$ cat config.mk
export PLATFORM = ihp-sg13g2
export DESIGN_NAME = uart_debug_bridge
export DESIGN_NICKNAME = d
export VERILOG_FILES = /design/src/rtl/debug_bridge_pkg.sv /design/src/rtl/debug_bridge_tx.sv /design/src/rtl/uart_debug_bridge.sv
export SDC_FILE = /design/constraint.sdc
export NUM_CORES = 1
export LEC_CHECK = 0
export BUFFER_PORTS_ARGS = -buffer_cell sg13g2_buf_4
export CAP_MARGIN = 20
export CORE_MARGIN = 20
export CORE_UTILIZATION = 25
export CTS_BUF_LIST = sg13g2_buf_8
export CTS_CLUSTER_SIZE = 7
export DETAILED_ROUTE_END_ITERATION = 8
export PLACE_DENSITY_LB_ADDON = 0.15
export SLEW_MARGIN = 20
export SYNTH_ARGS = -nofsm -noshare
export SYNTH_HDL_FRONTEND = slang
export SYNTH_SLANG_ARGS = --single-unit
$ cat constraint.sdc
create_clock -name clk -period 1.35 [get_ports clk]
set_input_delay 0.2025 -clock clk [delete_from_list [all_inputs] [get_ports clk]]
set_output_delay 0.2025 -clock clk [all_outputs]
set_load 0.05 [all_outputs]
$ cat src/rtl/debug_bridge_pkg.sv
// rtl/debug_bridge_pkg.sv - shared states and protocol bytes for the UART debug bridge
package debug_bridge_pkg;

    typedef enum logic [2:0] {
        ST_IDLE,
        ST_ADDR,
        ST_DATA,
        ST_BUS,
        ST_GO,
        ST_SEND
    } state_t;

    localparam logic [7:0] CMD_READ  = 8'h72;
    localparam logic [7:0] CMD_WRITE = 8'h77;
    localparam logic [7:0] CMD_GO    = 8'h67;
    localparam logic [7:0] RSP_OK    = 8'h4B;
    localparam logic [7:0] RSP_ERR   = 8'h45;

endpackage

$ cat src/rtl/debug_bridge_tx.sv
// rtl/debug_bridge_tx.sv - response serializer: sends 1 or 4 bytes MSB first with UART pacing
module debug_bridge_tx (
    input  logic        clk,
    input  logic        reset_n,
    input  logic        start,
    input  logic [31:0] word,
    input  logic        four,
    input  logic        tx_busy,
    output logic [7:0]  tx_data,
    output logic        tx_wr,
    output logic        done
);

    logic        active_q, active_d;
    logic        four_q, four_d;
    logic [31:0] sreg_q, sreg_d;
    logic [1:0]  cnt_q, cnt_d;
    logic [1:0]  gap_q, gap_d;
    logic [7:0]  tx_data_q, tx_data_d;
    logic        tx_wr_q, tx_wr_d;
    logic        issue;
    logic        last;

    // Issue a byte only when the UART is idle and the previous strobe is at least 2 cycles old,
    // since tx_busy only rises one cycle after the strobe.
    always_comb begin
        issue     = active_q && !tx_busy && (gap_q == 2'd0);
        last      = !four_q || (cnt_q == 2'd3);
        done      = issue && last;
        active_d  = active_q;
        four_d    = four_q;
        sreg_d    = sreg_q;
        cnt_d     = cnt_q;
        tx_data_d = tx_data_q;
        tx_wr_d   = issue;
        gap_d     = (gap_q != 2'd0) ? gap_q - 2'd1 : 2'd0;
        if (start) begin
            active_d = 1'b1;
            four_d   = four;
            sreg_d   = word;
            cnt_d    = 2'd0;
        end else if (issue) begin
            tx_data_d = sreg_q[31:24];
            sreg_d    = {sreg_q[23:0], 8'h00};
            cnt_d     = cnt_q + 2'd1;
            gap_d     = 2'd2;
            if (last) begin
                active_d = 1'b0;
                cnt_d    = 2'd0;
            end
        end
    end

    // Serializer state registers.
    always_ff @(posedge clk or negedge reset_n) begin
        if (!reset_n) begin
            active_q  <= 1'b0;
            four_q    <= 1'b0;
            sreg_q    <= '0;
            cnt_q     <= '0;
            gap_q     <= '0;
            tx_data_q <= '0;
            tx_wr_q   <= 1'b0;
        end else begin
            active_q  <= active_d;
            four_q    <= four_d;
            sreg_q    <= sreg_d;
            cnt_q     <= cnt_d;
            gap_q     <= gap_d;
            tx_data_q <= tx_data_d;
            tx_wr_q   <= tx_wr_d;
        end
    end

    assign tx_data = tx_data_q;
    assign tx_wr   = tx_wr_q;

endmodule

$ cat src/rtl/uart_debug_bridge.sv
// rtl/uart_debug_bridge.sv - UART command decoder driving one Wishbone master port; DEBUG_BRIDGE_TIMEOUT_EN adds a bus timeout
module uart_debug_bridge
    import debug_bridge_pkg::*;
#(
    parameter int timeout_cycles = 1024
) (
    input  logic        clk,
    input  logic        reset_n,
    input  logic [7:0]  rx_data,
    input  logic        rx_avail,
    output logic        rx_ack,
    output logic [7:0]  tx_data,
    output logic        tx_wr,
    input  logic        tx_busy,
    output logic [31:0] wb_adr_o,
    output logic [31:0] wb_dat_o,
    input  logic [31:0] wb_dat_i,
    output logic [3:0]  wb_sel_o,
    output logic        wb_we_o,
    output logic        wb_cyc_o,
    output logic        wb_stb_o,
    input  logic        wb_ack_i,
    output logic [31:0] go_adr,
    output logic        go_stb
);

    state_t      state_q, state_d;
    logic [7:0]  cmd_q, cmd_d;
    logic [1:0]  bcnt_q, bcnt_d;
    logic [31:0] adr_q, adr_d;
    logic [31:0] dat_q, dat_d;
    logic        rx_ack_q, rx_ack_d;
    logic        cyc_q, cyc_d;
    logic        we_q, we_d;
    logic [31:0] wb_adr_q, wb_adr_d;
    logic [31:0] wb_dat_q, wb_dat_d;
    logic        go_stb_q, go_stb_d;
    logic [31:0] go_adr_q, go_adr_d;
    logic        consume;
    logic        tmo_hit;
    logic        tx_start;
    logic [31:0] tx_word;
    logic        tx_four;
    logic        tx_done;

`ifdef DEBUG_BRIDGE_TIMEOUT_EN
    localparam int TW = $clog2(timeout_cycles + 1);
    logic [TW-1:0] tmo_q, tmo_d;

    // Timeout counter is held at zero outside BUS so every bus cycle starts a fresh count.
    always_comb begin
        tmo_d = (state_q == ST_BUS) ? tmo_q + TW'(1) : '0;
    end

    // Timeout counter register.
    always_ff @(posedge clk or negedge reset_n) begin
        if (!reset_n) tmo_q <= '0;
        else          tmo_q <= tmo_d;
    end

    assign tmo_hit = (state_q == ST_BUS) && (tmo_q == TW'(timeout_cycles - 1));
`else
    assign tmo_hit = 1'b0;
    if (timeout_cycles < 1) begin : g_timeout_cycles_invalid
    end
`endif

    // Command decoder: byte intake, field shifting and bus/go/response sequencing.
    always_comb begin
        consume  = rx_avail && !rx_ack_q &&
                   (state_q == ST_IDLE || state_q == ST_ADDR || state_q == ST_DATA);
        state_d  = state_q;
        cmd_d    = cmd_q;
        bcnt_d   = bcnt_q;
        adr_d    = adr_q;
        dat_d    = dat_q;
        rx_ack_d = consume;
        cyc_d    = cyc_q;
        we_d     = we_q;
        wb_adr_d = wb_adr_q;
        wb_dat_d = wb_dat_q;
        go_stb_d = 1'b0;
        go_adr_d = go_adr_q;
        tx_start = 1'b0;
        tx_word  = {RSP_OK, 24'h000000};
        tx_four  = 1'b0;
        case (state_q)
            ST_IDLE: begin
                if (consume && (rx_data == CMD_READ || rx_data == CMD_WRITE || rx_data == CMD_GO)) begin
                    cmd_d   = rx_data;
                    bcnt_d  = 2'd0;
                    state_d = ST_ADDR;
                end
            end
            ST_ADDR: begin
                if (consume) begin
                    adr_d  = {adr_q[23:0], rx_data};
                    bcnt_d = bcnt_q + 2'd1;
                    if (bcnt_q == 2'd3) begin
                        if (cmd_q == CMD_WRITE) begin
                            state_d = ST_DATA;
                        end else if (cmd_q == CMD_GO) begin
                            state_d  = ST_GO;
                            go_stb_d = 1'b1;
                            go_adr_d = adr_d;
                        end else begin
                            state_d  = ST_BUS;
                            cyc_d    = 1'b1;
                            we_d     = 1'b0;
                            wb_adr_d = adr_d;
                        end
                    end
                end
            end
            ST_DATA: begin
                if (consume) begin
                    dat_d  = {dat_q[23:0], rx_data};
                    bcnt_d = bcnt_q + 2'd1;
                    if (bcnt_q == 2'd3) begin
                        state_d  = ST_BUS;
                        cyc_d    = 1'b1;
                        we_d     = 1'b1;
                        wb_adr_d = adr_q;
                        wb_dat_d = dat_d;
                    end
                end
            end
            ST_BUS: begin
                if (wb_ack_i) begin
                    cyc_d    = 1'b0;
                    we_d     = 1'b0;
                    state_d  = ST_SEND;
                    tx_start = 1'b1;
                    if (!we_q) begin
                        dat_d   = wb_dat_i;
                        tx_word = wb_dat_i;
                        tx_four = 1'b1;
                    end
                end else if (tmo_hit) begin
                    cyc_d    = 1'b0;
                    we_d     = 1'b0;
                    state_d  = ST_SEND;
                    tx_start = 1'b1;
                    tx_word  = {RSP_ERR, 24'h000000};
                end
            end
            ST_GO: begin
                state_d  = ST_SEND;
                tx_start = 1'b1;
            end
            ST_SEND: begin
                if (tx_done) state_d = ST_IDLE;
            end
            default: state_d = ST_IDLE;
        endcase
    end

    // Bridge state and registered outputs; reset drops the bus cycle immediately.
    always_ff @(posedge clk or negedge reset_n) begin
        if (!reset_n) begin
            state_q  <= ST_IDLE;
            cmd_q    <= '0;
            bcnt_q   <= '0;
            adr_q    <= '0;
            dat_q    <= '0;
            rx_ack_q <= 1'b0;
            cyc_q    <= 1'b0;
            we_q     <= 1'b0;
            wb_adr_q <= '0;
            wb_dat_q <= '0;
            go_stb_q <= 1'b0;
            go_adr_q <= '0;
        end else begin
            state_q  <= state_d;
            cmd_q    <= cmd_d;
            bcnt_q   <= bcnt_d;
            adr_q    <= adr_d;
            dat_q    <= dat_d;
            rx_ack_q <= rx_ack_d;
            cyc_q    <= cyc_d;
            we_q     <= we_d;
            wb_adr_q <= wb_adr_d;
            wb_dat_q <= wb_dat_d;
            go_stb_q <= go_stb_d;
            go_adr_q <= go_adr_d;
        end
    end

    debug_bridge_tx u_tx (
        .clk     (clk),
        .reset_n (reset_n),
        .start   (tx_start),
        .word    (tx_word),
        .four    (tx_four),
        .tx_busy (tx_busy),
        .tx_data (tx_data),
        .tx_wr   (tx_wr),
        .done    (tx_done)
    );

    assign rx_ack   = rx_ack_q;
    assign wb_cyc_o = cyc_q;
    assign wb_stb_o = cyc_q;
    assign wb_sel_o = {4{cyc_q}};
    assign wb_we_o  = we_q;
    assign wb_adr_o = wb_adr_q;
    assign wb_dat_o = wb_dat_q;
    assign go_stb   = go_stb_q;
    assign go_adr   = go_adr_q;

endmodule

=== Word-level counts from Yosys, hierarchy flattened ===
Index checks and enable logic that the tools add are counted.

* Bits in registers: 216
* Input bits: 45
* Output and inout port bits: 114
* Word-level logic and storage cells: 143

* $add $sub $neg: 3
* Eq/ne operators: 23
* Multiplexer cells: 61
* Bitwise logic cells: 2
* Reduce and logical (&&, ||, !) cells: 35

{| class="wikitable"
|+ Operator list
! cell !! count
|-
| two-way mux 32 bit || 11
|-
| two-way mux 24 bit || 3
|-
| case mux 32 bit (2 select lines) || 1
|-
| case mux 24 bit (2 select lines) || 1
|-
| equality test 8 x 7 -> 1 bit, second input constant || 5
|-
| two-way mux 3 bit || 9
|-
| two-way mux 1 bit || 23
|-
| case mux 3 bit (6 select lines) || 1
|-
| two-way mux 2 bit || 8
|-
| != test 2 bit, second input constant || 7
|-
| AND reduction 7 bit || 2
|-
| nonzero test 2 bit || 6
|-
| != test 2 x 1 -> 1 bit, second input constant || 4
|-
| AND reduction 2 bit || 4
|-
| AND reduction 8 bit || 1
|-
| equality test 3 x 2 -> 1 bit, second input constant || 2
|-
| equality test 3 bit, second input constant || 2
|-
| logical AND 1 bit || 6
|-
| case mux 1 bit (3 select lines) || 2
|-
| AND reduction 3 bit || 2
|-
| logical OR 1 bit || 5
|-
| AND reduction 5 bit || 1
|-
| adder 2 x 1 -> 2 bit, second input constant || 2
|-
| equality test 2 bit, second input constant || 2
|-
| other kinds (11) || 14
|}

=== Longest topological paths before layout ===
Gate-level depths: netlist (run 1).

* Depth after elaboration: 7
* Gate-level depth with buffers: 9
* Depth with buffers taken out: 6

=== Cells and area by module ===
A second synthesis (run 1) with hierarchy kept.

* Cell total of the unflattened synthesis: 743
* Area total of the unflattened synthesis: 17606.9 um2

{| class="wikitable"
|+ Modules (own cells, without submodules)
! module !! instances !! cells each !! area an instance (um2) !! seq. area each (um2)
|-
| uart_debug_bridge || 1 || 589 || 13809.4 || 8279.1
|-
| debug_bridge_tx || 1 || 154 || 3797.5 || 2302.5
|}

=== Least setup slack after synthesis (run 1) ===
OpenSTA, ideal clock, no wires.

* Kind: flip-flop to flip-flop
* Start point: register rx_ack_q (netlist: rx_ack)
* End point: register go_adr_q[10] (netlist: go_adr[10])
* Setup time: 121 ps
* Arrival time: 1059 ps
* Data required time: 1229 ps
* Path slack: 170 ps
* Stages on the path, launching flop included: 9
* Buffers on the path: 3
* Clock period less this slack: 1180 ps
* Cells stage by stage: dfrbpq_1 -> nor2b_1 -> nand2_1 -> nor2_1 -> buf_2 -> nand3_1 -> buf_4 -> buf_16 -> mux2_1

* Longest elaborated chain between the ends: 4

{| class="wikitable"
|+ Ends and longest elaborated chain
! item !! line !! text
|-
| start: declaration || uart_debug_bridge.sv:32 || <nowiki>logic rx_ack_q, rx_ack_d;</nowiki>
|-
| start signal: assignment || uart_debug_bridge.sv:179 || <nowiki>rx_ack_q <= rx_ack_d;</nowiki>
|-
| logical NOT 1 bit || uart_debug_bridge.sv:70 || <nowiki>consume = rx_avail && !rx_ack_q &&</nowiki>
|-
| logical AND 1 bit (2 in a row) || uart_debug_bridge.sv:70 ||
|-
| AND reduction 5 bit (no line) || - ||
|-
| end signal: assignment || uart_debug_bridge.sv:185 || <nowiki>go_adr_q <= go_adr_d;</nowiki>
|-
| end: declaration || uart_debug_bridge.sv:38 || <nowiki>logic [31:0] go_adr_q, go_adr_d;</nowiki>
|}

Every way passes these cells.
A chain may end at the register's enable or synchronous reset.

=== Final worst setup path (run 1) ===
* Start point: register state_q[1]
* End point: register we_q (netlist: wb_we_o)

* Longest elaborated chain between the ends: 6
* Elaborated cells on any way between the ends: 17
* Classes of those cells: eq/ne (10); mux (1); reduce/logical (6)

{| class="wikitable"
|+ Ends and longest elaborated chain
! item !! line !! text
|-
| start: declaration || uart_debug_bridge.sv:27 || <nowiki>state_t state_q, state_d;</nowiki>
|-
| start signal: assignment || uart_debug_bridge.sv:174 || <nowiki>state_q <= state_d;</nowiki>
|-
| equality test 3 x 1 -> 1 bit / logical NOT 3 bit (equally long branches) || uart_debug_bridge.sv:71, uart_debug_bridge.sv:87 ||
|-
| logical OR 1 bit (2 in a row) || uart_debug_bridge.sv:71 || <nowiki>(state_q == ST_IDLE || state_q == ST_ADDR || state_q == ST_DATA);</nowiki>
|-
| logical AND 1 bit || uart_debug_bridge.sv:70 ||
|-
| != test 2 bit (no line) || - ||
|-
| AND reduction 8 bit (no line) || - ||
|-
| end signal: assignment || uart_debug_bridge.sv:181 || <nowiki>we_q <= we_d;</nowiki>
|-
| end: declaration || uart_debug_bridge.sv:34 || <nowiki>logic we_q, we_d;</nowiki>
|}

Several ways; a longest one is shown, not always the timed one.

==> metrics.txt, run 1 <==
run status=finished clean; Mapped Area=about 0.017 mm2; max_cap viols=0; Seq. cell area=approximately 0.011 mm2; Post-route DRC=0; Cell Int Power=18.4 mW; Sw Share=0.270; Place WS=roughly 0.0095 ns; Max IR drop VDD=15.0 mV; largest net degree at the start of global routing=9; vias in the first global route=6945; dpl cell area=0.0200 mm2; initial antenna violation count=0; Synth cell types=30; Final Cycle Share=0.946; worst min path class=in2reg; DRT Pass-1 Iters=4; Max Freq=0.783 GHz; TritonCTS clock tree=done; max-fanout violation count=0; core area=0.0676 mm2; leak pwr=3060 nW; Clock Path Buffers=3; Net Sw Power=6.81 mW; crit path DAT=1.44 ns; # H-tree levels=3; fin area=0.0212 mm2; global-route wire length before repair=55300 um; Total GRT Usage=0.0531; total CTS buffers=41; die area=roughly 0.092 mm2; syn_nets=753; Worst setup SP type=register; top cells by area, synth=dfrbpq_1 (61%), mux2_1 (23%), o21ai_1 (1.8%); final WL=37800 um; # setup viols final=0; #FFs+latches synth=216; Seq/Total Area, Yosys=0.610; CP Class=reg2reg; top-level port count=159; GRT overflow=0; root buffer cell=buf_8; CP required=between 1.5 and 2 ns; multi-input logic area=between 0.005 and 0.006 mm2; Tot Pwr=around 25 mW; Avg Cell Area, Syn=between 20 and 25 um2; Clock transition at path regs=0.04 ns; Final GP Congestion=0.534; Slew Limit Fails=0; synth warn=1; via count=6148; final critical-path required period=1.28 ns; worst-path maximum fanout=8; Sequential Power Share=0.530; tap cells=0; PortBufs=roughly 160; part of the power in combinational logic=0.313; leading area contributor after synthesis=dfrbpq_1; most used routing layer=Metal2; CP endpoint kind=register; Metal2 Track Usage GR=0.123; fraction of layout cells with a size suffix above 1=0.273; Slew headroom=0.901; Yosys top cell area share=0.610; number of antenna diodes=0; Setup WS post-layout=0.0728 ns; power density over the cells=1190 mW/mm2; Fin Clk Skew=0.0103 ns; nets=1035; antenna-violating nets left=0; GR Layer Usage Metal4=0; Synth Instances=approximately 710; die height=303 um; Vias/cell=about 6.2; Die W=303 um; hpwl dp=29000 um; drt wl/cell=38.2 um; Sink Count=~220; Slew @ Worst Pin=0.249 ns; GR Util Metal3=0.0923; P&R area growth vs syn=22.2%; 1st-iter DRT viols=between 200 and 250; filler instances=4335; Starting Density=0.257; Fin. Hold Viols=0; clock power share=0.157; std cell rows=68; Clock Latency Late Sink=0.27 ns
-- cell families (layout without fill, tap and decap cells) --
group	Yosys count	in the layout	share of synthesized area
AO/OA/AOI/OAI	86	86	0.0512
AND/OR/NAND/NOR	99	99	0.0527
buffers and inverters	88	371	0.0574
flip-flops	216	216	0.610
multiplexers	219	219	0.229
-- registers in the layout (all words and copies together) (netlist names) --
| signal | flops |
|---|---|
| wb_adr_o | 32 |
| wb_we_o | 1 |
| u_tx.cnt_q | 2 |
| rx_ack | 1 |
| go_stb | 1 |
| u_tx.four_q | 1 |
| u_tx.tx_data | 8 |
| dat_q | 24 |
| bcnt_q | 2 |
| wb_cyc_o | 1 |
| u_tx.tx_wr | 1 |
| wb_dat_o | 32 |
| adr_q | 32 |
| u_tx.active_q | 1 |
| cmd_q | 8 |
| u_tx.gap_q | 2 |
| u_tx.sreg_q | 32 |
| go_adr | 32 |
| state_q | 3 |
-- worst max-delay path, cell delays in order, from the launching register on --
cell and delay, ns:
dfrbpq_2 0.23, buf_1 0.12, nand2b_1 0.11, a22oi_1 0.11, buf_1 0.15, nor4_1 0.23, a21oi_1 0.11, a21o_1 0.12
-- through the flow --
step | hold slack (ns) | instances | utilization | TNS, ns
6_report | 0.102 | 991 | 0.314 | 0
5_1_grt | 0.0692 | 991 | 0.314 | -0.0236
4_1_cts | 0.0662 | 977 | 0.310 | 0
3_5_place_dp | 0.252 | 933 | 0.296 | 0
3_3_place_gp | 0.248 | 933 | 0.296 | 0
2_1_floorplan | 0.237 | 708 | - | 0
-- power groups by stage --
stage	Sequential, mW	Combinational, mW	Clock (mW)
floorplan	14.5	4.16	0
global placement	13.5	7.80	0
detailed placement	13.5	7.82	0
CTS	13.4	7.83	4.08
global route	13.7	8.49	4.33
finish	13.4	7.90	3.97
-- final cells by class --
class                      instances  share of cell area
clock inverter                     3             0.00111
inverter                          34             0.00882
sequential                       216               0.499
clock buffer                      41              0.0456
multi-input combinational        404               0.274
timing repair buffer             293               0.172
-- what timing repair did --
item                                    4_1_cts  5_1_grt
endpoints found under the hold margin         0        0
endpoints found under the setup margin        0      118
resized for setup                             0       13
hold buffers                                  0        0
setup buffers                                 0       14
-- routing by layer --
layer,vias to the layer above,routed length (um)
Metal5,-,0
Metal4,0,185
Metal3,36,18100
Metal2,2874,19500
Metal1,3238,-
-- path summary, 6_finish.rpt --
check | start | to | slack (ns) | depth (start not counted)
hold / removal | wb_dat_i[26] | u_tx.sreg_q[26] | 0.10 | 3
setup / recovery | state_q[1] | wb_we_o | 0.07 | 7
max in group asynchronous | reset_n | wb_adr_o[28] | 0.66 | 4
hold reg to reg | u_tx.gap_q[0] | u_tx.gap_q[0] | 0.26 | 1
min in group asynchronous | reset_n | wb_dat_o[7] | 0.19 | 1
setup reg to reg | state_q[1] | wb_we_o | 0.07 | 7
-- synth_stat cells --
cell and number:
or3_1 1, inv_1 34, o21ai_1 35, a21o_1 17
buf_2 13, nand2_2 3, nor3_2 3, and3_1 1
buf_4 14, nor2b_1 3, a22oi_1 26, nand2b_1 12
nand3_1 4, nor4_2 1, nor2_2 2, nand4_1 1
nor2_1 11, nand2_1 28, nor3_1 3, dfrbpq_1 216
a21oi_1 8, nand3b_1 3, mux2_1 219, buf_1 17
buf_8 4, and2_1 12, nor4_1 4, or4_1 3
or2_1 4, buf_16 6
-- cell usage in the layout, fill, tap and decap left out, types with 2 or more instances in the layout --
master and instances:
nor2_1 10, a22oi_1 26, or4_1 3, a21oi_1 8, and2_1 12, nor4_2 2, nor2_2 3, inv_1 34
nand2_2 4, nor4_1 3, mux2_1 219, o21ai_1 35, nor2b_1 3, inv_2 2, nand3b_1 3, dfrbpq_1 215
buf_4 169, nand2b_1 12, nand3_1 4, nor3_2 4, buf_8 55, or2_1 4, buf_1 80, buf_2 30
a21o_1 17, nand2_1 27, nor3_1 2
Power figures use the tool's default switching activity.
==> run 2: changes to the inputs <==
--- a/config.mk
+++ b/config.mk
@@ -12,6 +12,7 @@
 export CTS_BUF_LIST = sg13g2_buf_8
 export CTS_CLUSTER_SIZE = 7
 export DETAILED_ROUTE_END_ITERATION = 8
+export MAX_ROUTING_LAYER = Metal4
 export PLACE_DENSITY_LB_ADDON = 0.15
 export SLEW_MARGIN = 20
 export SYNTH_ARGS = -nofsm -noshare
==> run 2 against run 1 <==
Effect of this change: sequential share of layout area increased by 0.13 points; clock power is essentially flat; wire length decreased by 0.27%; non-clock buffer count down 5; worst setup slack got worse by 0.024 ns; final cell count down 0.50%; die area unchanged; first-iteration DRC count decreased by 5.2%; core utilization down 0.083 points; critical endpoint is now wb_adr_o[27]; largest cell class unchanged.
==> metrics.txt, run 2 (same netlist as run 1, synthesis figures left out) <==
largest net degree at the start of global routing=9 (unchanged); Sink Count=216 (unchanged); Placed Cells=933 (unchanged); nets=1030 (was 1035); # H-tree levels=3 (unchanged); total CTS buffers=41 (unchanged); PortBufs=158 (unchanged); Vias/cell=6.16 (was 6.20); reg-to-reg startpoint=cmd_q[2] (was state_q[1]); root buffer cell=buf_8 (unchanged); reg2reg path depth=8 (was 7); max_cap viols=0 (unchanged); worst-path maximum fanout=6 (was 8); Slew Limit Fails=0 (unchanged); 1st-iter DRT viols=220 (was 232); end of the critical path=wb_adr_o[27] (was wb_we_o); leak pwr=3060 nW (about the same); worst min path class=in2reg (unchanged); Clock Latency Late Sink=0.27 ns (about the same); crit path launch=cmd_q[2] (was state_q[1]); die height=303 um (unchanged); hold slack=0.101 ns (was 0.102 ns); Max Freq=0.769 GHz (was 0.783 GHz); power density over the cells=1190 mW/mm2 (about the same); reg2reg end=wb_adr_o[27] (was wb_we_o); final WL=37700 um (was 37800 um); Fin. Hold Viols=0 (unchanged); via count=6078 (was 6148); # setup viols final=0 (unchanged); CP endpoint kind=register (unchanged); fin area=0.0211 mm2 (was 0.0212 mm2); Metal3 WL post-DR=18100 um (about the same); number of antenna diodes=0 (unchanged); hpwl dp=29000 um (unchanged); final critical-path required period=1.30 ns (was 1.28 ns); filler instances=4340 (was 4335); initial antenna violation count=0 (unchanged); RSZ-0062 raised after global routing=true; std cell rows=68 (unchanged); r2r setup slk=0.05 ns (was 0.07 ns); final non-filler cell total=986 (was 991); run status=finished clean (unchanged); P&R area growth vs syn=21.8% (was 22.2%); tap cells=0 (unchanged); CP Class=reg2reg (unchanged); top routing layer used=Metal4 (unchanged); Starting Density=0.257 (unchanged); Clock Path Buffers=3 (unchanged); global-route wire length before repair=55300 um (about the same); Clock transition at path regs=0.03 ns (was 0.04 ns); DRT Pass-1 Iters=4 (unchanged); Max IR drop VDD=15.0 mV (about the same); commonest cells after routing, fill and taps aside=mux2_1 (219), dfrbpq_1 (215), buf_4 (170) (was mux2_1 (219), dfrbpq_1 (215), buf_4 (169)); multi-input logic area=0.00580 mm2 (unchanged); Slew headroom=0.898 (was 0.901); vias in the first global route=6998 (was 6945); Die W=303 um (unchanged); GRT overflow=0 (unchanged); most common cell after layout, fill and taps aside=mux2_1 (unchanged); drt wl/cell=38.2 um (about the same); dpl cell area=0.0200 mm2 (unchanged); TritonCTS clock tree=done (unchanged); core area=0.0676 mm2 (unchanged); Tot Pwr=25.2 mW (about the same); wire length on Metal4=122 um (was 185 um); Total GRT Usage=0.0733 (was 0.0531); Fin Clk Skew=0.00748 ns (was 0.0103 ns); antenna-violating nets left=0 (unchanged); Worst setup SP type=register (unchanged); top-level port count=159 (unchanged); crit path DAT=1.46 ns (was 1.44 ns); Final GP Congestion=0.658 (was 0.534); Slew @ Worst Pin=0.255 ns (was 0.249 ns); Seq. cell area=0.0106 mm2 (unchanged); Post-route DRC=0 (unchanged); CP required=1.50 ns (was 1.51 ns); max-fanout violation count=0 (unchanged); die area=0.0921 mm2 (unchanged); Metal2 wire length=19500 um (about the same); Final Cycle Share=0.964 (was 0.946); fraction of layout cells with a size suffix above 1=0.277 (was 0.273)
run 2: what timing repair did:
item / CTS / global route
hold buffers: 0 / 0
setup buffers: 0 / 9
resized for setup: 0 / 12
endpoints found under the setup margin: 0 / 119
run 2: how the worst min path moves through the flow:
stage / startpoint / to / cells after the start
CTS: wb_dat_i[29] / u_tx.sreg_q[29] / 3
finish: wb_dat_i[26] / u_tx.sreg_q[26] / 3
global placement: u_tx.gap_q[0] / u_tx.gap_q[0] / 1
floorplan: u_tx.gap_q[0] / u_tx.gap_q[0] / 1
detailed placement: u_tx.gap_q[0] / u_tx.gap_q[0] / 1
global route: wb_dat_i[21] / u_tx.sreg_q[21] / 3
run 2: worst max-delay path, stage by stage, from the launching register on:
cell,delay [ns]
dfrbpq_1,0.19
nand3b_1,0.14
nor4_2,0.21
buf_2,0.13
o21ai_1,0.10
nand2_2,0.06
buf_8,0.09
buf_4,0.12
mux2_1,0.16
run 2: per-layer routing:
metal	up-vias	track usage
Metal3	25	0.0928
Metal4	0	0
Metal1	3222	-
Metal2	2831	0.122
Metal5	-	-
run 2: power by group:
group          internal (mW)  total, mW  switching [mW]
clock network           2.25       3.96            1.71
registers               12.1       13.4            1.23
logic                   4.02       7.86            3.85
run 2: layout make-up:
cell class | instances | area share
flip-flops and latches | 216 | 0.501
multi-input cells | 404 | 0.274
clock inverters | 3 | 0.00112
clock buffers | 41 | 0.0457
repair buffers | 288 | 0.169
inverters | 34 | 0.00884
run 2: per-stage QoR:
stage	util	worst slack [ns]	TNS, ns
after floorplan	-	0.170	0
after global placement	0.296	0.0187	0
after detailed placement	0.296	0.00952	0
after CTS	0.310	0.00243	0
after global routing	0.313	-0.0145	-0.128
final	0.313	0.0491	0
==> run 3: changes to the inputs <==
--- a/config.mk
+++ b/config.mk
@@ -13,7 +13,7 @@
 export CTS_CLUSTER_SIZE = 7
 export DETAILED_ROUTE_END_ITERATION = 8
 export MAX_ROUTING_LAYER = Metal4
-export PLACE_DENSITY_LB_ADDON = 0.15
+export PLACE_DENSITY_LB_ADDON = 0.3
 export SLEW_MARGIN = 20
 export SYNTH_ARGS = -nofsm -noshare
 export SYNTH_HDL_FRONTEND = slang
==> run 3 against run 2 <==
Effect of this change: core utilization up 0.081 points; non-clock buffer count up 1; maximum frequency up 0.45%; largest cell class unchanged.
==> metrics.txt, run 3 (same netlist as run 1, synthesis figures left out) <==
final non-filler cell total=985 (was 986); final WL=37200 um (was 37700 um); r2r setup slk=0.05 ns (about the same); reg-to-reg startpoint=cmd_q[3] (was cmd_q[2]); die area=0.0921 mm2 (unchanged); worst min path class=in2reg (unchanged); CP Class=reg2reg (unchanged); Slew @ Worst Pin=0.285 ns (was 0.255 ns); top-level port count=159 (unchanged); Final GP Congestion=0.635 (was 0.658); Sink Count=216 (unchanged); Fin Clk Skew=0.0131 ns (was 0.00748 ns); setup tns final=0 ns (unchanged); GR Layer Usage Metal4=0.000691 (was 0); Die W=303 um (unchanged); die height=303 um (unchanged); Vias/cell=6.09 (was 6.16); std cell rows=68 (unchanged); largest net degree at the start of global routing=9 (unchanged); reg2reg end=wb_adr_o[2] (was wb_adr_o[27]); power density over the cells=1180 mW/mm2 (was 1190 mW/mm2); run status=finished clean (unchanged); 1st-iter DRT viols=227 (was 220); Post-route DRC=0 (unchanged); global-route wire length before repair=54400 um (was 55300 um); DRT Pass-1 Iters=4 (unchanged); initial antenna violation count=0 (unchanged); Clock Latency Late Sink=0.28 ns (was 0.27 ns); Place WS=0.0221 ns (was 0.00952 ns); # H-tree levels=3 (unchanged); crit path DAT=1.45 ns (was 1.46 ns); final critical-path required period=1.30 ns (about the same); drt wl/cell=37.7 um (was 38.2 um); fraction of layout cells with a size suffix above 1=0.268 (was 0.277); Slew headroom=0.886 (was 0.898); hold-critical path depth=3 (unchanged); number of antenna diodes=0 (unchanged); Tot Pwr=25.1 mW (was 25.2 mW); worst-path maximum fanout=5 (was 6); Finished Core Util=0.314 (was 0.313); root buffer cell=buf_8 (unchanged); dpl cell area=0.0200 mm2 (about the same); Placed Cells=932 (was 933); Worst setup SP type=register (unchanged); Slew Limit Fails=0 (unchanged); hold_buf cts=0 (unchanged); fin area=0.0212 mm2 (was 0.0211 mm2); tap cells=0 (unchanged); Fin. Hold Viols=0 (unchanged); Max IR drop VDD=15.0 mV (about the same); CP required=1.50 ns (about the same); most used routing layer=Metal2 (unchanged); TritonCTS clock tree=done (unchanged); CP endpoint kind=register (unchanged); most common cell after layout, fill and taps aside=mux2_1 (unchanged); commonest cells after routing, fill and taps aside=mux2_1 (219), dfrbpq_1 (215), buf_4 (171) (was mux2_1 (219), dfrbpq_1 (215), buf_4 (170)); filler instances=4292 (was 4340); hpwl dp=29100 um (was 29000 um); P&R area growth vs syn=22.1% (was 21.8%); GR Util Metal3=0.0895 (was 0.0928); antenna-violating nets left=0 (unchanged); Total GRT Usage=0.0722 (was 0.0733); Metal2 Track Usage GR=0.122 (unchanged); core area=0.0676 mm2 (unchanged); reg2reg path depth=7 (was 8); # setup viols final=0 (unchanged); Final Cycle Share=0.959 (was 0.964); via count=5999 (was 6078); max_cap viols=0 (unchanged); leak pwr=3060 nW (about the same); Clock transition at path regs=0.03 ns (about the same); max-fanout violation count=0 (unchanged); Setup WS post-layout=0.0549 ns (was 0.0491 ns); Max Freq=0.772 GHz (was 0.769 GHz); Hold EP=u_tx.sreg_q[28] (was u_tx.sreg_q[26]); GRT overflow=0 (unchanged); nets=1030 (unchanged); vias in the first global route=6856 (was 6998); RSZ-0062 raised after global routing=true (unchanged); Starting Density=0.257 (unchanged); total CTS buffers=40 (was 41); PortBufs=158 (unchanged); hold_sp=wb_dat_i[28] (was wb_dat_i[26]); hold slack=0.103 ns (was 0.101 ns); Clock Path Buffers=3 (unchanged)
run 3: cell count changes in the layout (fill, tap and decap cells not counted), moves of 2 or more:
cell / delta
buf_2: -10
buf_8: +3
inv_2: -2
buf_1: +6
run 3: how the worst max path moves through the flow:
| stage | from | endpoint | depth (start not counted) |
|---|---|---|---|
| floorplan | rx_ack | go_adr[10] | 8 |
| global placement | rx_avail | go_adr[20] | 8 |
| detailed placement | rx_avail | wb_adr_o[17] | 7 |
| CTS | state_q[0] | wb_adr_o[25] | 6 |
| global route | cmd_q[1] | wb_adr_o[2] | 7 |
| finish | cmd_q[3] | wb_adr_o[2] | 7 |
run 3: power breakdown:
group / internal [mW] / switching [mW]
Clock: 2.24 / 1.66
Sequential: 12.1 / 1.19
Combinational: 4.03 / 3.85
run 3: repair_timing:
action | in CTS | in global routing
hold endpoints to repair | 0 | 0
setup buffers | 0 | 11
gates resized for setup | 0 | 19
endpoints found under the setup margin | 0 | 73
run 3: critical path, cell delays in order (launching register included):
cell      delay, ns
dfrbpq_1       0.17
nand3b_1       0.16
nor4_2         0.22
o21ai_1        0.15
nand2_2        0.13
buf_8          0.12
buf_1          0.07
mux2_1         0.15
run 3: per-layer routing:
metal	vias up	share of wire	wire (um)
Metal1	3205	-	-
Metal2	2744	0.53	19500
Metal3	50	0.47	17300
Metal4	0	0.0080	299
Metal5	-	0	0
run 3: layout make-up:
| class | instances | area, um2 | area share |
|---|---|---|---|
| Inverter | 34 | 185 | 0.00873 |
| Clock buffer | 41 | 967 | 0.0456 |
| Clock inverter | 1 | 5.44 | 0.000257 |
| Multi-Input combinational cell | 404 | 5790 | 0.273 |
| Timing Repair Buffer | 289 | 3660 | 0.173 |
| Sequential cell | 216 | 10600 | 0.499 |
